**src/rtl/button_press_classifier.sv**
```systemverilog
// Classifies debounced button gestures into short press, long press and double click pulses.
// Optional auto-repeat while a long press is held: define BPC_AUTO_REPEAT_EN.
module button_press_classifier #(
    parameter int LONG_TICKS   = 100_000_000,
    parameter int DCLICK_TICKS = 30_000_000,
    parameter int REPEAT_TICKS = 20_000_000
) (
    input  logic clk,
    input  logic reset_n,
    input  logic p_edge,
    input  logic n_edge,
    output logic short_press,
    output logic long_press,
    output logic double_click,
    output logic repeat_tick,
    output logic busy
);

    localparam int MAX_LD = (LONG_TICKS > DCLICK_TICKS) ? LONG_TICKS : DCLICK_TICKS;
    localparam int MAX_T  = (MAX_LD > REPEAT_TICKS) ? MAX_LD : REPEAT_TICKS;
    localparam int CNT_W  = $clog2(MAX_T + 1);

    typedef enum logic [2:0] {
        S_IDLE,
        S_PRESS,
        S_LONG,
        S_GAP,
        S_PRESS2
    } state_e;

    state_e           state_q, state_d;
    logic [CNT_W-1:0] cnt_q, cnt_d;
    logic             short_q, short_d;
    logic             long_q, long_d;
    logic             dbl_q, dbl_d;
    logic             repeat_q, repeat_d;
    logic             busy_q, busy_d;
    logic             p_ev, n_ev;
    logic             cnt_clr, cnt_hold;

    // Simultaneous edges cancel each other; only a lone edge is an event.
    assign p_ev = p_edge & ~n_edge;
    assign n_ev = n_edge & ~p_edge;

    always_comb begin
        state_d  = state_q;
        short_d  = 1'b0;
        long_d   = 1'b0;
        dbl_d    = 1'b0;
        repeat_d = 1'b0;
        cnt_clr  = 1'b0;
        cnt_hold = 1'b0;
        case (state_q)
            S_IDLE: begin
                cnt_hold = 1'b1;
                if (p_ev) state_d = S_PRESS;
            end
            S_PRESS: begin
                if (n_ev) begin
                    state_d = S_GAP;
                end else if (cnt_q == CNT_W'(LONG_TICKS - 1)) begin
                    state_d = S_LONG;
                    long_d  = 1'b1;
                end
            end
            S_LONG: begin
                if (n_ev) begin
                    state_d = S_IDLE;
                end else begin
`ifdef BPC_AUTO_REPEAT_EN
                    if (cnt_q == CNT_W'(REPEAT_TICKS - 1)) begin
                        repeat_d = 1'b1;
                        cnt_clr  = 1'b1;
                    end
`else
                    cnt_hold = 1'b1;
`endif
                end
            end
            S_GAP: begin
                if (p_ev) begin
                    state_d = S_PRESS2;
                end else if (cnt_q == CNT_W'(DCLICK_TICKS - 1)) begin
                    state_d = S_IDLE;
                    short_d = 1'b1;
                end
            end
            S_PRESS2: begin
                if (n_ev) begin
                    state_d = S_IDLE;
                    dbl_d   = 1'b1;
                end else if (cnt_q == CNT_W'(LONG_TICKS - 1)) begin
                    state_d = S_LONG;
                    dbl_d   = 1'b1;
                end
            end
            default: state_d = S_IDLE;
        endcase

        if ((state_d != state_q) || cnt_clr) begin
            cnt_d = '0;
        end else if (cnt_hold) begin
            cnt_d = cnt_q;
        end else begin
            cnt_d = cnt_q + CNT_W'(1);
        end
        busy_d = (state_d != S_IDLE);
    end

    always_ff @(posedge clk or negedge reset_n) begin
        if (!reset_n) begin
            state_q  <= S_IDLE;
            cnt_q    <= '0;
            short_q  <= 1'b0;
            long_q   <= 1'b0;
            dbl_q    <= 1'b0;
            repeat_q <= 1'b0;
            busy_q   <= 1'b0;
        end else begin
            state_q  <= state_d;
            cnt_q    <= cnt_d;
            short_q  <= short_d;
            long_q   <= long_d;
            dbl_q    <= dbl_d;
            repeat_q <= repeat_d;
            busy_q   <= busy_d;
        end
    end

    assign short_press  = short_q;
    assign long_press   = long_q;
    assign double_click = dbl_q;
    assign repeat_tick  = repeat_q;
    assign busy         = busy_q;

endmodule

```
**config.mk**
```make
export PLATFORM = ihp-sg13g2
export DESIGN_NAME = button_press_classifier
export DESIGN_NICKNAME = d
export VERILOG_FILES = /design/src/rtl/button_press_classifier.sv
export SDC_FILE = /design/constraint.sdc
export NUM_CORES = 1
export LEC_CHECK = 0
export BUFFER_PORTS_ARGS = -buffer_cell sg13g2_buf_2
export CORE_MARGIN = 17
export CORE_UTILIZATION = 54
export CTS_CLUSTER_DIAMETER = 80
export DETAILED_ROUTE_END_ITERATION = 12
export PLACE_DENSITY = 0.87
export SYNTH_ARGS = -nofsm -noshare
export SYNTH_HDL_FRONTEND = slang
export SYNTH_SLANG_ARGS = --single-unit
```
**constraint.sdc**
```tcl
create_clock -name clk -period 1.3 [get_ports clk]
set_input_delay 0.065 -clock clk [delete_from_list [all_inputs] [get_ports clk]]
set_output_delay 0.065 -clock clk [all_outputs]
set_load 0.005 [all_outputs]
```
==> reports/results.txt, run 1 <==
status = finished, violations left
failing checks = setup timing
Fillers = 276
most common cell after layout, fill and taps aside = buf_1
mux cell area share after synthesis = 0%
TritonCTS buffer count = 9
Mapped Cells = 211
critical path fanouts, max = 7
final cell count without fillers = 288
Metal2 usage = 17.9%
initial antenna violation count = 0
vias = 1729
Netlist Area Pre-Place = 3450 µm²
Layout Nets = 288
share of cells above drive strength 1 = 15.3%
Place WS = -62.4 ps
Highest Clock Rate = 0.744 GHz
r2r worst-path depth = 8
Final Critical Period = 1340 ps
Avg Inst Size Synth = 16.3 µm²
WP data arrival = 1450 ps
global-route wire length before repair = 9.85 mm
CP endpoint kind = flop
Worst Slack Setup Final = -44.4 ps
Synthesized Nets = 215
Period Utilization, post-route = 103%
later-pin clock latency in the skew report = 220 ps
Synth Register Bits = 34
Max Slew Vio Count = 0
Worst setup SP type = flop
Final HPWL DP = 4.47 mm
drt wl/cell = 21.5 µm
unrepaired setup endpoints after global routing = yes
XOR/XNOR Fraction of Synth Area = 11.4%
pwr/cell area = 647 nW/µm²
Yosys top cell by area = dfrbpq_1
Layout Skew = 5.62 ps
Compound-Gate Fraction of Synth Area = 3.26%
fin area = 4220 µm²
sequential share of the synthesized area = 48.3%
Hold Path Class = input port to asynchronous set/reset pin
CTS sink count = 34
post-synthesis simple-gate area fraction = 33.9%
Worst Tran Pin Value = 239 ps
r2r startpoint = cnt_q[7]$_DFFE_PN0P_
total routed wirelength = 6.19 mm
all-layer global routing usage = 6.92%
Reg-to-Reg End = cnt_q[8]$_DFFE_PN0P_
Post-DRT Antenna Nets = 0
busiest grt layer = Metal2
clk slew on worst S/H paths = 40 ps
Via density = 6.00
Final Hold Viols = 0
Ys Warns = 1
Die ar. = 13000 µm²
most frequent cells in the layout = buf_1, and2_1, dfrbpq_1, xnor2_1
DRC violations left = 0
Post-synth top flop = dfrbpq_1
Peak VDD IR = 0.00576 V
leakage power = 136 nW
# IOs = 9
Overall Power = 2.73 mW
CTS root buf = buf_4
largest family of logic cells by synthesized area = simple AND/OR/NAND/NOR gates
synth top area cells = dfrbpq_1, and2_1, xnor2_1
max-fanout violation count = 0
largest net degree at the start of global routing = 9
Synth top area share = 48.3%
CTS tree = done
clk buf depth = 2
Die Wd = 114 µm
Rows = 20
r2r setup slk = -40 ps
Metal3 usage = 10.4%
Syn-to-layout area delta = 22.4%
H-tree Lvls = 3
initial DRC count = 72
relative slew slack = 90.5%
Metal4 usage = 0.0740%
ANT cells = 0
Placed Area = 3850 µm²
CP Class = flop to flop
vias in the first global route = 1746
total gr overflow = 0
gpl congestion = 0.454
CP required = 1400 ps
Core ar. = 5990 µm²
synth unique cells = 29
endpoints failing setup = 26
IO Port Bufs = 7
DP Cell Count = 262
Die Height = 114 µm
DR pass1 iterations = 4
Max Cap Viol = 0
Starting Density = 57.6%
final setup TNS = -661 ps
Tapcells = 0
==> synthesized netlist by cell type, types with 4 or more instances <==
cell type   n
nor4_1      4
nand4_1    13
nor2_1     13
and2_1     35
nand3_1    14
xor2_1      7
nand2_1    14
nor3_1      8
inv_1       7
xnor2_1    20
dfrbpq_1   34
nor2b_1     9
nand2b_1    5
==> per-stage QoR <==
stage                     hold WS, ps  utilization (%)
after floorplan                   162                -
after global placement            286             64.3
after detailed placement          286             64.3
after CTS                        87.2             68.9
after global routing             76.6             70.5
final                             101             70.5
==> worst max-delay path: stages, from the launching register on <==
cell and delay, ps:
dfrbpq_1 220, nor2b_1 120, nand4_1 190, or4_1 240, nand3_1 60, a221oi_1 100, buf_2 140, buf_8 90
and2_1 70
==> final cells by class <==
cell class                 instances  area, µm²  area share [%]
inverter                           7       38.1           0.903
sequential                        34       1670            39.6
clock inverter                     6       32.7           0.774
multi-input combinational        163       1750            41.4
clock buffer                       9        131            3.10
timing repair buffer              68        591            14.0
tie                                1       7.26           0.172
==> how the worst max path moves through the flow <==
| stage | start | to | slack [ps] | cells after the start |
|---|---|---|---|---|
| detailed placement | cnt_q[17]$_DFFE_PN0P_ | cnt_q[4]$_DFFE_PN0P_ | -60 | 8 |
| global route | cnt_q[6]$_DFFE_PN0P_ | cnt_q[8]$_DFFE_PN0P_ | -150 | 9 |
| floorplan | cnt_q[0]$_DFFE_PN0P_ | cnt_q[26]$_DFFE_PN0P_ | 20 | 6 |
| finish | cnt_q[7]$_DFFE_PN0P_ | cnt_q[8]$_DFFE_PN0P_ | -40 | 8 |
| CTS | cnt_q[24]$_DFFE_PN0P_ | cnt_q[8]$_DFFE_PN0P_ | 0.5 | 8 |
| global placement | cnt_q[17]$_DFFE_PN0P_ | cnt_q[5]$_DFFE_PN0P_ | -20 | 8 |
==> layer usage <==
layer / wire (µm) / vias up / share of wire [%]
Metal4: 168 / 7 / 2.7
Metal3: 2560 / 54 / 41
Metal1: - / 896 / -
Metal2: 3410 / 772 / 55
Metal5: 54 / - / 0.87
==> power by group <==
group	switching, mW	internal [mW]
Sequential	0.0289	1.55
Combinational	0.295	0.340
Clock	0.250	0.267
==> timing repair <==
| action | 4_1_cts | 5_1_grt |
|---|---|---|
| endpoints found under the hold margin | 0 | 0 |
| setup endpoints to repair | 24 | 30 |
| hold buffers | 0 | 0 |
| gates cloned | 0 | 0 |
| pin swaps | 10 | 8 |
| setup buffers | 6 | 5 |
| gates resized for setup | 12 | 12 |
==> logic make-up (layout without fill, tap and decap cells) <==
family	Yosys count	in the layout
AO/OA/AOI/OAI	10	10
XOR/XNOR	27	27
flip-flops	34	34
AND/OR/NAND/NOR	126	126
other	1	1
buffers and inverters	13	90
==> flip-flops by register name, indices dropped and copies added, names as in the netlist <==
register,flops
short_press,1
double_click,1
busy,1
state_q,3
cnt_q,27
long_press,1
(Power assumes the default switching activity.)
==> run 2, diff against run 1 <==
- ABC_AREA: not set -> 1
- CORE_ASPECT_RATIO: not set -> 0.6
- CORE_UTILIZATION: 54 -> 55
==> reports/results.txt, run 2 <==
relative slew slack = 90.6% (was 90.5%)
failing checks = setup timing (unchanged)
status = finished, violations left (unchanged)
Post-synth top flop = dfrbpq_1 (unchanged)
share of cells above drive strength 1 = 32.3% (was 15.3%)
Synth top area share = 45.7% (was 48.3%)
Synthesized Nets = 264 (was 215)
most common cell after layout, fill and taps aside = buf_1 (unchanged)
most frequent cells in the layout = buf_1, nor2_1, inv_1, nand2_2, dfrbpq_1 (was buf_1, and2_1, dfrbpq_1, xnor2_1)
Die ar. = 13500 µm² (was 13000 µm²)
Layout Utilization = 77.5% (was 70.5%)
Die Wd = 139 µm (was 114 µm)
Final Hold Viols = 0 (unchanged)
Largest register FFs = 27 (unchanged)
Core ar. = 6330 µm² (was 5990 µm²)
CTS sink count = 34 (unchanged)
Period Utilization, post-route = 115% (was 103%)
clk buf depth = 2 (unchanged)
Peak VDD IR = 0.00680 V (was 0.00576 V)
initial DRC count = 210 (was 72)
max-fanout violation count = 0 (unchanged)
IO Port Bufs = 7 (unchanged)
TritonCTS buffer count = 9 (unchanged)
Starting Density = 57.6% (about the same)
H-tree Lvls = 3 (unchanged)
Yosys top cell by area = dfrbpq_1 (unchanged)
Final HPWL DP = 5.77 mm (was 4.47 mm)
mux cell area share after synthesis = 0% (unchanged)
XOR/XNOR Fraction of Synth Area = 1.20% (was 11.4%)
Compound-Gate Fraction of Synth Area = 5.78% (was 3.26%)
CTS tree = done (unchanged)
Max Cap Viol = 0 (unchanged)
synth top area cells = dfrbpq_1, nor2_1, nand2_1 (was dfrbpq_1, and2_1, xnor2_1)
Largest regs = cnt_q x27, state_q x3 (unchanged)
Final Critical Period = 1490 ps (was 1340 ps)
critical path fanouts, max = 3 (was 7)
Synth Register Bits = 34 (unchanged)
CTS Hold Buffers Added = 0 (unchanged)
DRC violations left = 0 (unchanged)
Worst setup SP type = flop (unchanged)
max incr delay on CP = 190 ps (was 240 ps)
largest family of logic cells by synthesized area = simple AND/OR/NAND/NOR gates (unchanged)
Layout Nets = 387 (was 288)
top cells by count, synth = nor2_1, nand2_1, inv_1 (was and2_1, dfrbpq_1, xnor2_1)
pwr/cell area = 675 nW/µm² (was 647 nW/µm²)
Syn-to-layout area delta = 34.7% (was 22.4%)
Worst Slack Setup Final = -191 ps (was -44.4 ps)
DR pass1 iterations = 4 (unchanged)
global-route wire length before repair = 13.7 mm (was 9.85 mm)
drt wl/cell = 21.3 µm (was 21.5 µm)
Worst Tran Pin Value = 235 ps (was 239 ps)
fin area = 4910 µm² (was 4220 µm²)
# IOs = 9 (unchanged)
Via density = 5.58 (was 6.00)
CP endpoint kind = flop (unchanged)
largest net degree at the start of global routing = 9 (unchanged)
Hold Path Class = input port to asynchronous set/reset pin (unchanged)
Layout Skew = 5.89 ps (was 5.62 ps)
Tapcells = 0 (unchanged)
endpoints failing setup = 27 (was 26)
CP max-delay cell = dfrbpq_1 (was or4_1)
CP cell instances = nand2_2 > nor2_2 > nand2_2 > nor2b_2 > nand2_2 > nor4_2 > nand3_1 > buf_1 > nor2_2 > nand2_2 > xor2_1 > nor2_1 (was nor2b_1 > nand4_1 > or4_1 > nand3_1 > a221oi_1 > buf_2 > buf_8 > and2_1)
WP data arrival = 1590 ps (was 1450 ps)
Mapped Cells = 260 (was 211)
Placed Area = 4320 µm² (was 3850 µm²)
vias = 2158 (was 1729)
Avg Inst Size Synth = 14.0 µm² (was 16.3 µm²)
CP dominant cell by count = nand2_2
CP required = 1400 ps (about the same)
post-synthesis simple-gate area fraction = 39.1% (was 33.9%)
unrepaired setup endpoints after global routing = yes (unchanged)
Place WS = -190 ps (was -62.4 ps)
all-layer global routing usage = 9.23% (was 6.92%)
Max Slew Vio Count = 0 (unchanged)
initial antenna violation count = 0 (unchanged)
total gr overflow = 0 (unchanged)
Overall Power = 3.31 mW (was 2.73 mW)
CP Class = flop to flop (unchanged)
FF+latch area = 1690 µm² (was 1670 µm²)
Rows = 16 (was 20)
total routed wirelength = 8.26 mm (was 6.19 mm)
Post-DRT Antenna Nets = 0 (unchanged)
leakage power = 121 nW (was 136 nW)
Reg with most FFs = cnt_q (unchanged)
Ys Warns = 1 (unchanged)
synth unique cells = 26 (was 29)
Die Height = 97.0 µm (was 114 µm)
top-count cell post-synth = nor2_1 (was and2_1)
clk slew on worst S/H paths = 40 ps (about the same)
later-pin clock latency in the skew report = 220 ps (about the same)
ANT cells = 0 (unchanged)
vias in the first global route = 2246 (was 1746)
Hold WS = 89.7 ps (was 101 ps)
CTS root buf = buf_4 (unchanged)
Fillers = 269 (was 276)
sequential share of the synthesized area = 45.7% (was 48.3%)
Highest Clock Rate = 0.671 GHz (was 0.744 GHz)
Netlist Area Pre-Place = 3640 µm² (was 3450 µm²)
multi-input logic area = 1860 µm² (was 1750 µm²)
gpl congestion = 0.462 (was 0.454)
-- run 2: kinds of logic after synthesis --
| family | Yosys count |
|---|---|
| simple gates | 161 |
| buf+inv | 42 |
| flops | 34 |
| compound gates | 19 |
| xor+xnor | 3 |
| other cells | 1 |
-- run 2: worst paths after layout --
kind | from | cells after the start | slack, ps | endpoint
max in group asynchronous | reset_n | 3 | 820 | cnt_q[25]$_DFFE_PN0P_
hold reg to reg | cnt_q[9]$_DFFE_PN0P_ | 2 | 370 | cnt_q[9]$_DFFE_PN0P_
setup / recovery | cnt_q[3]$_DFFE_PN0P_ | 12 | -190 | cnt_q[20]$_DFFE_PN0P_
min in group clk | p_edge | 4 | 150 | double_click$_DFF_PN0_
hold / removal | reset_n | 1 | 90 | cnt_q[4]$_DFFE_PN0P_
setup reg to reg | cnt_q[3]$_DFFE_PN0P_ | 12 | -190 | cnt_q[20]$_DFFE_PN0P_
-- run 2: stage by stage --
step	TNS (ps)	instances
finish	-3880	387
global route	-6830	387
CTS	-2630	380
detailed placement	-3870	349
global placement	-1870	349
floorplan	0	260
-- run 2: layout make-up --
cell class                      count  area share, %
Timing Repair Buffer              116           19.5
Multi-Input combinational cell    183           37.9
Clock inverter                      6          0.666
Tie cell                            1          0.148
Clock buffer                        9           2.66
Inverter                           38           4.66
Sequential cell                    34           34.4
-- run 2: per-layer routing --
| metal | up-vias | wire length, µm | share of wire (%) | GRT usage, % |
|---|---|---|---|---|
| Metal1 | 1098 | - | - | - |
| Metal3 | 91 | 3390 | 41 | 13.4 |
| Metal2 | 962 | 4290 | 52 | 24.3 |
| Metal4 | 7 | 510 | 6.2 | 0.783 |
| Metal5 | - | 71 | 0.86 | 0.106 |
-- run 2: what timing repair did --
| item | CTS | global route |
|---|---|---|
| cloned | 0 | 0 |
| setup endpoints to repair | 28 | 31 |
| setup buffers | 19 | 13 |
| pin swaps | 26 | 22 |
| gates resized for setup | 48 | 16 |
-- run 2: critical path, delay by kind of cell, from the launching register on --
| kind | cells | cell delay [ps] |
|---|---|---|
| xor+xnor | 1 | 130 |
| buf+inv | 1 | 110 |
| flops | 1 | 190 |
| simple gates | 10 | 950 |
-- run 2: where the power goes --
group          total [mW]  internal [mW]  switching (mW)
registers            1.55           1.53          0.0231
logic                1.24          0.508           0.730
clock network       0.524          0.267           0.256
total                3.31           2.30            1.01
